===== config.mk =====
export PLATFORM = ihp-sg13g2
export DESIGN_NAME = reset_sequencer
export DESIGN_NICKNAME = d
export VERILOG_FILES = /design/src/rtl/reset_sequencer_pkg.sv /design/src/rtl/reset_sequencer_seq_counter.sv /design/src/rtl/reset_sequencer.sv
export SDC_FILE = /design/constraint.sdc
export NUM_CORES = 1
export LEC_CHECK = 0
export BUFFER_PORTS_ARGS = -buffer_cell sg13g2_buf_2
export CORE_MARGIN = 18
export CORE_UTILIZATION = 45
export DETAILED_ROUTE_END_ITERATION = 16
export GPL_TIMING_DRIVEN = 0
export PLACE_DENSITY_LB_ADDON = 0.08
export SYNTH_ARGS = -nofsm -noshare
export SYNTH_HDL_FRONTEND = slang
export SYNTH_SLANG_ARGS = --single-unit

===== constraint.sdc =====
create_clock -name clock -period 2.68 [get_ports clock]
set_clock_uncertainty 0.15 [all_clocks]
set_input_delay 0.402 -clock clock [delete_from_list [all_inputs] [get_ports clock]]
set_output_delay 0.402 -clock clock [all_outputs]
set_load 0.1 [all_outputs]

===== src/rtl/reset_sequencer_pkg.sv =====
// Shared definitions for the reset sequencer.
// Holds the phase encoding driven on the phase output and the ENABLE/DISABLE
// levels used for the downstream channel resets (active-high).
package reset_sequencer_pkg;

  typedef enum logic [1:0] {
    HOLD    = 2'd0,
    RELEASE = 2'd1,
    RUN     = 2'd2,
    DONE    = 2'd3
  } phase_t;

  localparam logic ENABLE  = 1'b1;  // channel held in reset
  localparam logic DISABLE = 1'b0;  // channel released

  // Width of an index that can address n channels (at least one bit).
  function automatic int idx_width(input int n);
    return (n > 1) ? $clog2(n) : 1;
  endfunction

endpackage


===== src/rtl/reset_sequencer_seq_counter.sv =====
// seq_counter: loadable up-counter with synchronous clear, load and enable.
// Saturates at all-ones instead of wrapping.
// Ports:
//   clock      - system clock, rising edge
//   reset      - asynchronous active-low reset, clears the count
//   clear      - synchronous clear to zero (highest priority)
//   load       - synchronous load of load_value
//   load_value - value taken when load is high
//   enable     - count up by one when neither clear nor load is high
//   count      - current count
module seq_counter #(
  parameter int WIDTH = 16
) (
  input  logic             clock,
  input  logic             reset,
  input  logic             clear,
  input  logic             load,
  input  logic [WIDTH-1:0] load_value,
  input  logic             enable,
  output logic [WIDTH-1:0] count
);

  // NOTE: state registers use non-blocking assignments so every flop samples
  // the pre-edge values, independent of process evaluation order.
  always_ff @(posedge clock or negedge reset) begin
    if (!reset) begin
      count <= '0;
    end else if (clear) begin
      count <= '0;
    end else if (load) begin
      count <= load_value;
    end else if (enable && (count != '1)) begin
      count <= count + WIDTH'(1);
    end
  end

endmodule


===== src/rtl/reset_sequencer.sv =====
// reset_sequencer: releases CHANNELS downstream resets one after another
// (channel 0 after HOLD_CYCLES edges, then one every STAGE_GAP edges), then
// counts RUN_CYCLES edges in RUN before entering the terminal DONE phase.
// Ports:
//   clock         - system clock, rising edge
//   reset         - asynchronous active-low reset, aborts the sequence
//   soft_restart  - one-cycle request to restart from HOLD (beats pause)
//   pause         - level; freezes all sequencing state while high
//   channel_reset - per-channel reset, active-high, released in ascending order
//   phase         - current phase (HOLD/RELEASE/RUN/DONE)
//   run_active    - high while in RUN
//   done          - high in DONE
//   cycle_count   - RUN edges elapsed, saturating
module reset_sequencer
  import reset_sequencer_pkg::*;
#(
  parameter int CHANNELS    = 2,
  parameter int HOLD_CYCLES = 10,
  parameter int STAGE_GAP   = 4,
  parameter int RUN_CYCLES  = 500,
  parameter int CNT_WIDTH   = 16
) (
  input  logic                 clock,
  input  logic                 reset,
  input  logic                 soft_restart,
  input  logic                 pause,
  output logic [CHANNELS-1:0]  channel_reset,
  output logic [1:0]           phase,
  output logic                 run_active,
  output logic                 done,
  output logic [CNT_WIDTH-1:0] cycle_count
);

  localparam int     IDX_W   = idx_width(CHANNELS);
  localparam longint CNT_MAX = longint'((64'd1 << CNT_WIDTH) - 64'd1);

  // Parameter legality is enforced at elaboration time.
  if (CHANNELS < 1 || CHANNELS > 8) begin : g_bad_channels
    $error("reset_sequencer: CHANNELS must be 1..8");
  end
  if (HOLD_CYCLES < 1 || longint'(HOLD_CYCLES) > CNT_MAX) begin : g_bad_hold
    $error("reset_sequencer: HOLD_CYCLES out of range for CNT_WIDTH");
  end
  if (STAGE_GAP < 1 || longint'(CHANNELS) * longint'(STAGE_GAP) > CNT_MAX) begin : g_bad_gap
    $error("reset_sequencer: CHANNELS*STAGE_GAP out of range for CNT_WIDTH");
  end
  if (RUN_CYCLES < 0 || longint'(RUN_CYCLES) > CNT_MAX) begin : g_bad_run
    $error("reset_sequencer: RUN_CYCLES out of range for CNT_WIDTH");
  end

  // One extra bit so "count + 1" comparisons never wrap.
  typedef logic [CNT_WIDTH:0] ext_t;

  localparam ext_t             HOLD_LIM = ext_t'(HOLD_CYCLES);
  localparam ext_t             GAP_LIM  = ext_t'(STAGE_GAP);
  localparam ext_t             RUN_LIM  = ext_t'(RUN_CYCLES);
  localparam logic [IDX_W-1:0] LAST_IDX = IDX_W'(CHANNELS - 1);

  phase_t               state_q, state_d;
  logic [CHANNELS-1:0]  chan_q, chan_d;
  logic [IDX_W-1:0]     idx_q, idx_d;       // next channel to release
  logic [CNT_WIDTH-1:0] stage_count, run_count;
  logic                 stage_clear, stage_load, stage_en;
  logic                 run_clear, run_en;
  logic                 stage_hit, run_hit;

  // The stage counter restarts from zero after every release, so it only
  // ever has to reach HOLD_CYCLES or STAGE_GAP.
  seq_counter #(.WIDTH(CNT_WIDTH)) u_stage_cnt (
    .clock      (clock),
    .reset      (reset),
    .clear      (stage_clear),
    .load       (stage_load),
    .load_value ('0),
    .enable     (stage_en),
    .count      (stage_count)
  );

  seq_counter #(.WIDTH(CNT_WIDTH)) u_run_cnt (
    .clock      (clock),
    .reset      (reset),
    .clear      (run_clear),
    .load       (1'b0),
    .load_value ('0),
    .enable     (run_en),
    .count      (run_count)
  );

  // A hit means the current edge is the one that completes the interval.
  assign stage_hit = (ext_t'(stage_count) + ext_t'(1)) ==
                     ((state_q == HOLD) ? HOLD_LIM : GAP_LIM);
  assign run_hit   = (RUN_CYCLES != 0) &&
                     ((ext_t'(run_count) + ext_t'(1)) == RUN_LIM);

  // NOTE: every signal driven here gets a default first, so no path through
  // the block leaves a value unassigned and no latch is inferred.
  always_comb begin
    state_d     = state_q;
    chan_d      = chan_q;
    idx_d       = idx_q;
    stage_clear = 1'b0;
    stage_load  = 1'b0;
    stage_en    = 1'b0;
    run_clear   = 1'b0;
    run_en      = 1'b0;

    if (soft_restart) begin
      state_d     = HOLD;
      chan_d      = {CHANNELS{ENABLE}};
      idx_d       = '0;
      stage_clear = 1'b1;
      run_clear   = 1'b1;
    end else if (!pause) begin
      case (state_q)
        HOLD, RELEASE: begin
          stage_en = 1'b1;
          if (stage_hit) begin
            chan_d[idx_q] = DISABLE;
            stage_load    = 1'b1;
            if (idx_q == LAST_IDX) begin
              state_d = RUN;
            end else begin
              state_d = RELEASE;
              idx_d   = idx_q + IDX_W'(1);
            end
          end
        end
        RUN: begin
          run_en = 1'b1;
          if (run_hit) begin
            state_d = DONE;
          end
        end
        DONE: begin
          // Terminal until reset or soft_restart.
        end
        default: begin
          state_d = HOLD;
        end
      endcase
    end
  end

  // run_active and done are registered from the next state so they change on
  // the same edge as phase.
  always_ff @(posedge clock or negedge reset) begin
    if (!reset) begin
      state_q    <= HOLD;
      chan_q     <= {CHANNELS{ENABLE}};
      idx_q      <= '0;
      run_active <= 1'b0;
      done       <= 1'b0;
    end else begin
      state_q    <= state_d;
      chan_q     <= chan_d;
      idx_q      <= idx_d;
      run_active <= (state_d == RUN);
      done       <= (state_d == DONE);
    end
  end

  assign channel_reset = chan_q;
  assign phase         = state_q;
  assign cycle_count   = run_count;

endmodule


==> results of run 1 <==
==> power by group through the flow <==
stage / combinational [mW] / clock (mW) / sequential [mW]
5_1_grt: 0.0386 / 0.291 / 0.790
6_report: 0.0344 / 0.256 / 0.791
2_1_floorplan: 0.0147 / 0 / 0.801
3_3_place_gp: 0.0275 / 0 / 0.802
4_1_cts: 0.0350 / 0.263 / 0.790
3_5_place_dp: 0.0349 / 0 / 0.800
==> kinds of logic after synthesis <==
logic type,count (synthesis),share of synthesized area (%)
AO/OA/AOI/OAI,19,4.68
XOR/XNOR,28,10.6
buffers and inverters,19,3.21
flip-flops,39,49.8
multiplexers,5,2.36
AND/OR/NAND/NOR,121,29.4
==> cell usage in the layout (no fill, tap or decap) <==
cell type and count:
o21ai_1 7, nor4_2 1, xor2_1 13, nand3_1 11, nand3b_1 1, nand4_1 10
nand2b_1 3, and4_2 1, nor2b_1 6, a221oi_1 1, or3_1 3, and2_1 8
a21oi_1 10, xnor2_1 15, buf_1 19, buf_2 23, and4_1 4, or4_1 2
inv_1 13, mux2_1 5, dfrbpq_1 39, buf_4 10, nor4_1 5, and3_1 5
a22oi_1 1, nand2_1 13, nor3_2 1, nor3_1 11, nor2_1 36
==> area by class of cell <==
cell class	count	area, sq um	area share (%)
Sequential cell	39	1910	44.7
Multi-Input combinational cell	173	1810	42.2
Timing Repair Buffer	36	303	7.08
Clock buffer	9	131	3.05
Inverter	12	65.3	1.53
Buffer	7	58.1	1.36
Clock inverter	1	5.44	0.127
==> state kept, by name (all words and copies together), names as in the netlist <==
signal / count
channel_reset: 2
u_stage_cnt.count: 16
done: 1
u_run_cnt.count: 16
run_active: 1
idx_q: 1
phase: 2
==> per-layer routing <==
layer / global-route usage, % / part of all wire, % / routed length (um)
Metal2: 15.5 / 51 / 3500
Metal3: 9.90 / 47 / 3170
Metal4: 0.176 / 2.0 / 134
Metal5: 0 / 0 / 0
==> tightest hold or removal path: cells and delay by family, from the launching register on <==
kind                   cells  cell delay (ns)
flip-flops                 1             0.17
AO/OA/AOI/OAI              1             0.05
buffers and inverters      1             0.04
==> per-stage QoR <==
step                worst slack, ns  total power [mW]  util [%]  hold WS [ns]
finish                        0.859              1.08      51.4         0.147
floorplan                     0.929             0.816         -         0.132
CTS                           0.876              1.09      51.4         0.152
detailed placement            0.861             0.835      49.8         0.146
global placement              0.931             0.829      48.7         0.136
global route                  0.755              1.12      51.4         0.174
==> how the worst max path moves through the flow <==
stage                               from  slack (ns)  cells after the start             endpoint
finish              u_stage_cnt.count[1]        0.86                      7           run_active
global route        u_stage_cnt.count[1]        0.75                      7             phase[1]
CTS                 u_stage_cnt.count[1]        0.88                      7           run_active
detailed placement          soft_restart        0.86                      8                 done
global placement            soft_restart        0.93                      7                 done
floorplan             u_run_cnt.count[7]        0.93                      6  u_run_cnt.count[13]
==> impl_metrics.py, run 1 <==
metrics = {
    "worst_setup_path": {
        "r2r_end": "run_active",
        "critical-path-max-stage-delay_ns": 0.28,
        "r2r_setup_slack_ns": 0.86,
        "required_ns": 2.63,
        "crit_chain": "buf_1 > and2_1 > nand4_1 > mux2_1 > nor4_2 > a22oi_1 > nor3_2",
        "worstPathMaxFanout": 8,
        "cp-end-kind": "flop",
        "start_kind": "flop",
        "path_delay_family": "simple AND/OR/NAND/NOR gates",
        "r2r.worst_path.cells": 7,
        "timing.critical_path.buf_inv": 1,
        "cp.arrival_ns": 1.77,
        "crit_type": "flop to flop",
        "rr_startpoint": "u_stage_cnt.count[1]",
        "critPathSlowestCell": "nor4_2",
    },
    "grt": {
        "grt_max_degree": 9,
        "grt_pass1_vias": 1824,
        "grt_first_pass_wirelength_um": 10900,
        "track_usage_pct": 6.22,
        "antenna_found_initial": 0,
        "grt-ovfl-total": 0,
    },
    "outcome": {
        "status": "complete, no violations",
    },
    "yosys": {
        "synth_top_cells_by_count": "dfrbpq_1, nor2_1, xnor2_1",
        "ys_warn_count": 1,
        "yosys.cell_types.count": 28,
        "avgSynthCellArea_sq_um": 16.6,
        "synth.area.top_cells": "dfrbpq_1, nor2_1, xnor2_1",
        "synth_most_common_cell": "dfrbpq_1",
        "syn-instance-count": 231,
        "synth_top_area_share_pct": 49.8,
        "ys_ff_latch": 39,
        "syn_nets": 235,
        "synth_top_area_cell": "dfrbpq_1",
        "synth-seq-area-share_pct": 49.8,
        "synth_flop_cell": "dfrbpq_1",
        "netlist_area_sq_um": 3840,
    },
    "detailed_routing": {
        "viasPerCell": 6.19,
        "ant_nets": 0,
        "wl_per_cell_um": 24.6,
        "vias": 1715,
        "dr.pass1.iters": 4,
        "routed_wl_um": 6810,
        "remaining_drc_errors": 0,
        "drtIter0Drc": 51,
    },
    "worst_hold_path": {
        "holdPathStages": 2,
        "hold_path.startpoint": "channel_reset[0]",
        "whs_endpoint": "channel_reset[0]",
        "holdCritPathClass": "flop to flop",
    },
    "die": {
        "io_pins": 26,
        "die_x_um": 128,
        "floorplan.rows": 24,
        "initial_core_util_pct": 46.2,
        "dieArea_sq_um": 16500,
        "core_area_sq_um": 8320,
        "tap_cells": 0,
        "die_y_um": 128,
    },
    "clock_network": {
        "cts_setup_buffers": 0,
        "cts_resized": 0,
        "root_buffer": "buf_4",
        "hold_buffers": 0,
        "tritoncts": "built",
        "clk_pin_slew_ns": 0.04,
        "clock_latency_ns": 0.23,
        "numCtsBuffers": 9,
        "cts_buffer_depth": 2,
        "h-tree-depth": 3,
        "cts_sinks": 39,
    },
    "timing": {
        "drv_fanout": 0,
        "rsz0062_at_grt": "no",
        "period_share_pct": 68.0,
        "setup_viol": 0,
        "finalMaxSlewViolations": 0,
        "worst_pin_slew_ns": 0.349,
        "hold_viol": 0,
        "slew-limit-headroom_pct": 86.1,
        "tns_ns": 0,
        "max_freq_mhz": 549,
        "finalCriticalPeriod_ns": 1.82,
    },
    "cells_and_area": {
        "n_antenna_cell": 0,
        "fillCellCount": 501,
        "final_cells": 277,
        "drive_gt1_share_pct": 13.0,
        "design_area_sq_um": 4280,
        "syn2layout_area_growth_pct": 11.4,
        "finalNetCount": 282,
    },
    "place": {
        "globalplace.congestion": 0.484,
        "port_buffers": 23,
        "dp.cells": 267,
        "placed_area_sq_um": 4140,
        "dp_hpwl_um": 5170,
    },
    "power_and_ir_drop": {
        "netSwitchingFraction_pct": 14.7,
        "p_leak_nw": 264,
        "power_density_nw_per_um2": 253,
        "seqPwrFrac_pct": 73.1,
        "power_frac_clock_pct": 23.7,
        "p_int_uw": 922,
        "pwr-share-comb_pct": 3.2,
        "switchingPower_uw": 159,
        "ir_drop_uv": 2910,
    },
    "flow_run": {
        "drv_cap": 0,
    },
}
Note: power is estimated with default switching activity, not from simulation.
==> run 2, diff against run 1 <==
Settings changed: ABC_AREA set to 1.
Clock period 2.68 ns to 1.65 ns, I/O delays scaled along.
==> impl_metrics.py, run 2 <==
metrics = {
    "worst_setup_path": {
        "required_ns": 1.62,
        "cp.arrival_ns": 2.10,
        "rr_startpoint": "u_stage_cnt.count[2]",
        "path_delay_family": "simple AND/OR/NAND/NOR gates",
        "crit_chain": "inv_4 > nor3_2 > nand3_1 > nor3_2 > nand3_1 > buf_2 > nor2_2 > nand3_1 > nand2_1 > nand2_2 > nand2_2 > nor2b_2 > nand3_1 > nand2_2 > nor2b_2 > buf_4 > buf_4 > nand2_1 > nand2_2",
        "start_kind": "flop",
        "crit_type": "flop to flop",
        "timing.critical_path.buf_inv": 4,
        "crit_path_start": "u_stage_cnt.count[2]",
        "critPathSlowestCell": "dfrbpq_2",
        "cp-end-kind": "flop",
        "worstPathMaxFanout": 8,
        "critical-path-max-stage-delay_ns": 0.21,
    },
    "yosys": {
        "synth_top_area_share_pct": 46.7,
        "ys_warn_count": 1,
        "synth_most_common_cell": "nand2_1",
        "synth.area.top_cells": "dfrbpq_1, nand2_1, nor2_1",
        "synth_top_area_cell": "dfrbpq_1",
        "avgSynthCellArea_sq_um": 13.8,
        "synth-seq-area-share_pct": 46.7,
        "syn-instance-count": 297,
        "ys_ff_latch": 39,
        "yosys.cell_types.count": 25,
        "netlist_area_sq_um": 4090,
        "syn_nets": 301,
        "synth_top_cells_by_count": "nand2_1, nor2_1, dfrbpq_1",
        "synth_flop_cell": "dfrbpq_1",
    },
    "detailed_routing": {
        "remaining_drc_errors": 0,
        "wl_per_cell_um": 20.7,
        "vias": 2199,
        "routed_wl_um": 8210,
        "viasPerCell": 5.55,
        "dr.pass1.iters": 4,
        "drtIter0Drc": 158,
        "ant_nets": 0,
    },
    "cells_and_area": {
        "n_antenna_cell": 0,
        "syn2layout_area_growth_pct": 26.4,
        "final_common_cell": "buf_1",
        "fillCellCount": 501,
        "drive_gt1_share_pct": 28.3,
        "finalNetCount": 395,
        "reg_top3": "u_run_cnt.count (16), u_stage_cnt.count (16)",
        "layout_common_cells": "buf_1, nand2_1, nor2_1",
    },
    "place": {
        "dp_hpwl_um": 5570,
        "port_buffers": 24,
        "globalplace.congestion": 0.451,
        "pre_cts_slack_ns": -0.842,
    },
    "grt": {
        "grt-ovfl-total": 0,
        "antenna_found_initial": 0,
        "track_usage_pct": 6.79,
        "grt_first_pass_wirelength_um": 13100,
        "grt_pass1_vias": 2186,
        "grt_max_degree": 9,
    },
    "power_and_ir_drop": {
        "p_leak_nw": 235,
        "p_total_mw": 1.85,
        "power_frac_clock_pct": 26.1,
        "p_int_mw": 1.56,
        "power_density_nw_per_um2": 358,
        "ir_drop_uv": 3120,
        "switchingPower_uw": 293,
        "seqPwrFrac_pct": 69.4,
        "pwr-share-comb_pct": 4.5,
        "netSwitchingFraction_pct": 15.9,
    },
    "die": {
        "initial_core_util_pct": 47.4,
        "io_pins": 26,
        "floorplan.rows": 24,
        "die_x_um": 131,
        "die_y_um": 131,
        "dieArea_sq_um": 17200,
        "tap_cells": 0,
        "core_area_sq_um": 8620,
    },
    "timing": {
        "finalWorstSetupSlack_ns": -0.482,
        "worst_pin_slew_ns": 0.258,
        "hold_viol": 0,
        "rsz0062_at_grt": "yes",
        "setup_viol": 37,
        "hold_ws_ns": 0.0650,
        "finalCriticalPeriod_ns": 2.13,
        "max_freq_mhz": 469,
        "slew-limit-headroom_pct": 89.7,
        "drv_fanout": 0,
        "finalMaxSlewViolations": 0,
        "period_share_pct": 129,
    },
    "clock_network": {
        "h-tree-depth": 3,
        "root_buffer": "buf_4",
        "cts_sinks": 39,
        "clk_pin_slew_ns": 0.05,
        "tritoncts": "built",
        "clock_latency_ns": 0.23,
        "hold_buffers": 0,
        "cts_buffer_depth": 2,
        "numCtsBuffers": 9,
    },
    "worst_hold_path": {
        "holdCritPathClass": "input port to flop",
        "hold_path.startpoint": "soft_restart",
    },
    "flow_run": {
        "drv_cap": 0,
    },
    "outcome": {
        "status": "finished, violations left",
        "violations": "negative setup slack",
    },
}
==> run 2: cell count changes in the layout (fill, tap and decap cells not counted), moves of 7 or more <==
| cell | before | now |
|---|---|---|
| nand2_2 | 0 | 25 |
| inv_1 | 13 | 31 |
| dfrbpq_2 | 0 | 12 |
| nor3_2 | 1 | 8 |
| nand2_1 | 13 | 52 |
| dfrbpq_1 | 39 | 27 |
| buf_1 | 19 | 58 |
| xor2_1 | 13 | 1 |
| nor2_2 | 0 | 9 |
| and2_1 | 8 | 1 |
| nor3_1 | 11 | 3 |
==> run 2: logic make-up (layout without fill, tap and decap cells) <==
group                  after synthesis  in the layout  synth area share, %
AND/OR/NAND/NOR                    175            175                 35.1
buffers and inverters               41            140                 6.97
AO/OA/AOI/OAI                       30             30                 6.92
flip-flops                          39             39                 46.7
XOR/XNOR                            12             12                 4.26
==> run 2: layout make-up <==
class / instances / area, sq um / area share [%]
plain buffers: 5 / 83.5 / 1.61
clock buffers: 15 / 174 / 3.37
clock inverters: 1 / 5.44 / 0.105
inverters: 36 / 214 / 4.14
multi-input cells: 217 / 2050 / 39.7
flip-flops and latches: 39 / 1930 / 37.4
repair buffers: 83 / 708 / 13.7
==> run 2: tightest hold or removal path, cell delays in order <==
cell and delay, ns:
buf_8 0.06, nor2_1 0.04, nand2_1 0.03, nand2_1 0.04
==> run 2: layer usage <==
| metal | part of all wire, % | wire length (um) | vias up | global-route usage (%) |
|---|---|---|---|---|
| Metal5 | 0 | 0 | - | 0 |
| Metal4 | 6.0 | 493 | 0 | 0.602 |
| Metal3 | 39 | 3230 | 69 | 9.48 |
| Metal2 | 55 | 4490 | 953 | 18.3 |
| Metal1 | - | - | 1177 | - |
==> run 2: stage by stage <==
stage / instances / utilization (%) / area, sq um / setup TNS [ns]
2_1_floorplan: 297 / - / 4170 / -7.96
6_report: 396 / 60.0 / 5170 / -12.24
4_1_cts: 387 / 58.6 / 5050 / -12.43
3_3_place_gp: 321 / 50.9 / 4390 / -12.82
3_5_place_dp: 333 / 52.0 / 4480 / -16.11
5_1_grt: 396 / 60.0 / 5170 / -18.19
==> run 2: path summary, 6_finish.rpt <==
check	slack [ns]	endpoint	cells past startpoint
max	-0.48	u_stage_cnt.count[9]	19
min	0.07	u_stage_cnt.count[15]	4
max reg2reg	-0.48	u_stage_cnt.count[9]	19
min reg2reg	0.15	u_stage_cnt.count[7]	2
max in group asynchronous	0.74	phase[0]	3
min in group asynchronous	0.31	u_stage_cnt.count[15]	2
==> run 2: power by group through the flow <==
stage                     clock [mW]  sequential [mW]  combinational [mW]
final                          0.483             1.28              0.0827
after global routing           0.534             1.28              0.0930
after CTS                      0.499             1.28              0.0839
after detailed placement           0             1.30              0.0694
after global placement             0             1.30              0.0607
after floorplan                    0             1.30              0.0357
==> run 2: repair_timing <==
item / in CTS / in global routing
resized for setup: 23 / 13
setup buffers: 44 / 12
pin swaps: 23 / 25
endpoints found under the setup margin: 37 / 39
==> run 3, diff against run 2 <==
Settings changed: CTS_BUF_LIST set to sg13g2_buf_8.
==> impl_metrics.py, run 3 (synthesis results as in run 2) <==
metrics = {
    "cells_and_area": {
        "n_antenna_cell": 0,
        "final_cells": 396,
        "finalNetCount": 395,
        "reg_top3": "u_run_cnt.count (16), u_stage_cnt.count (16)",
        "final_common_cell": "buf_1",
        "drive_gt1_share_pct": 30.6,
        "layout_common_cells": "buf_1, nand2_1, inv_1",
        "syn2layout_area_growth_pct": 29.5,
    },
    "worst_hold_path": {
        "holdCritPathClass": "input port to flop",
    },
    "detailed_routing": {
        "metal2Wirelength_um": 4520,
        "routed_wl_um": 8070,
        "metal4_length_um": 401,
        "wl_per_cell_um": 20.4,
        "remaining_drc_errors": 0,
        "viasPerCell": 5.47,
        "ant_nets": 0,
        "vias": 2166,
        "drtIter0Drc": 154,
        "dr.pass1.iters": 4,
        "metal3WireLength_um": 3150,
    },
    "worst_setup_path": {
        "crit_chain": "nand2_2 > nor3_2 > nand3_1 > nor3_2 > nand3_1 > buf_2 > nor2_2 > nand3_1 > nand2_1 > nand2_2 > nand2_2 > nor2b_2 > nand3_1 > nand3_1 > buf_8 > buf_16 > nand2_2 > nand2_2",
        "cp.arrival_ns": 2.03,
        "critical-path-max-stage-delay_ns": 0.19,
        "cp-end-kind": "flop",
        "required_ns": 1.56,
        "worstPathMaxFanout": 8,
        "timing.critical_path.buf_inv": 3,
        "start_kind": "flop",
        "crit_type": "flop to flop",
        "critPathSlowestCell": "dfrbpq_2",
        "path_delay_family": "simple AND/OR/NAND/NOR gates",
    },
    "die": {
        "io_pins": 26,
        "die_x_um": 131,
        "die_y_um": 131,
        "dieArea_sq_um": 17200,
        "core_area_sq_um": 8620,
        "initial_core_util_pct": 47.4,
        "floorplan.rows": 24,
        "tap_cells": 0,
    },
    "timing": {
        "finalCriticalPeriod_ns": 2.12,
        "drv_fanout": 0,
        "worst_pin_slew_ns": 0.241,
        "hold_ws_ns": 0.130,
        "tns_ns": -11.09,
        "setup_viol": 37,
        "finalWorstSetupSlack_ns": -0.468,
        "slew-limit-headroom_pct": 90.4,
        "hold_viol": 0,
        "rsz0062_at_grt": "yes",
        "period_share_pct": 128,
        "finalMaxSlewViolations": 0,
        "max_freq_mhz": 472,
    },
    "grt": {
        "grt-ovfl-total": 0,
        "grt_first_pass_wirelength_um": 12900,
        "grt_pass1_vias": 2150,
        "track_usage_pct": 6.71,
        "grt_max_degree": 9,
        "antenna_found_initial": 0,
    },
    "power_and_ir_drop": {
        "power_density_nw_per_um2": 391,
        "ir_drop_uv": 3340,
        "p_leak_nw": 234,
    },
    "clock_network": {
        "root_buffer": "buf_8",
        "tritoncts": "built",
        "cts_buffer_depth": 2,
        "clk_pin_slew_ns": 0.03,
        "clock_latency_ns": 0.17,
        "numCtsBuffers": 9,
        "cts_sinks": 39,
        "h-tree-depth": 3,
        "hold_buffers": 0,
    },
    "place": {
        "port_buffers": 24,
        "dp_hpwl_um": 5570,
        "dp.cells": 333,
        "pre_cts_slack_ns": -0.842,
        "globalplace.congestion": 0.451,
    },
    "flow_run": {
        "drv_cap": 0,
    },
    "outcome": {
        "status": "finished, violations left",
        "violations": "negative setup slack",
    },
}
-- run 3: final timing paths --
check	from	to	slack, ns	cells past startpoint
hold reg to reg	u_stage_cnt.count[7]	u_stage_cnt.count[7]	0.14	2
hold / removal	soft_restart	u_stage_cnt.count[15]	0.13	4
min in group asynchronous	reset	u_stage_cnt.count[15]	0.37	2
max in group asynchronous	reset	phase[0]	0.69	3
setup reg to reg	u_stage_cnt.count[1]	u_stage_cnt.count[9]	-0.47	18
setup / recovery	u_stage_cnt.count[1]	u_stage_cnt.count[9]	-0.47	18
-- run 3: worst reg2reg max path, stage by stage, from the launching register on --
cell,delay [ns]
dfrbpq_2,0.19
nand2_2,0.06
nor3_2,0.12
nand3_1,0.14
nor3_2,0.14
nand3_1,0.15
buf_2,0.12
nor2_2,0.04
nand3_1,0.13
nand2_1,0.07
nand2_2,0.06
nand2_2,0.04
nor2b_2,0.04
nand3_1,0.07
nand3_1,0.17
buf_8,0.14
buf_16,0.08
nand2_2,0.03
nand2_2,0.04
-- run 3: final cells by class --
cell class | instances | area, sq um
flip-flops and latches | 39 | 1930
repair buffers | 83 | 735
fillers | 480 | 3330
clock buffers | 9 | 212
multi-input cells | 217 | 2080
plain buffers | 5 | 83.5
inverters | 36 | 210
clock inverters | 7 | 38.1
-- run 3: per-layer routing --
layer   vias up  share of wire, %  GRT usage [%]
Metal5        -                 0              0
Metal3       49                39           9.36
Metal4        0               5.0          0.219
Metal1     1176                 -              -
Metal2      941                56           18.5
-- run 3: report_power, final --
part / total, mW / switching (mW) / internal [mW]
Sequential: 1.29 / 0.00199 / 1.29
Combinational: 0.0873 / 0.0529 / 0.0344
Clock: 0.692 / 0.279 / 0.413
Total: 2.07 / 0.333 / 1.73
-- run 3: per-stage QoR --
stage                     cell area, sq um  utilization (%)  total power [mW]
final                                 5290             61.4              2.07
after global routing                  5290             61.4              2.13
after detailed placement              4480             52.0              1.37
after CTS                             5140             59.6              2.08
after floorplan                       4170                -              1.34
after global placement                4390             50.9              1.36
-- run 3: timing repair --
| action | CTS | global route |
|---|---|---|
| pin swaps | 27 | 28 |
| gates resized for setup | 25 | 21 |
| setup buffers | 46 | 10 |
| endpoints found under the setup margin | 37 | 39 |
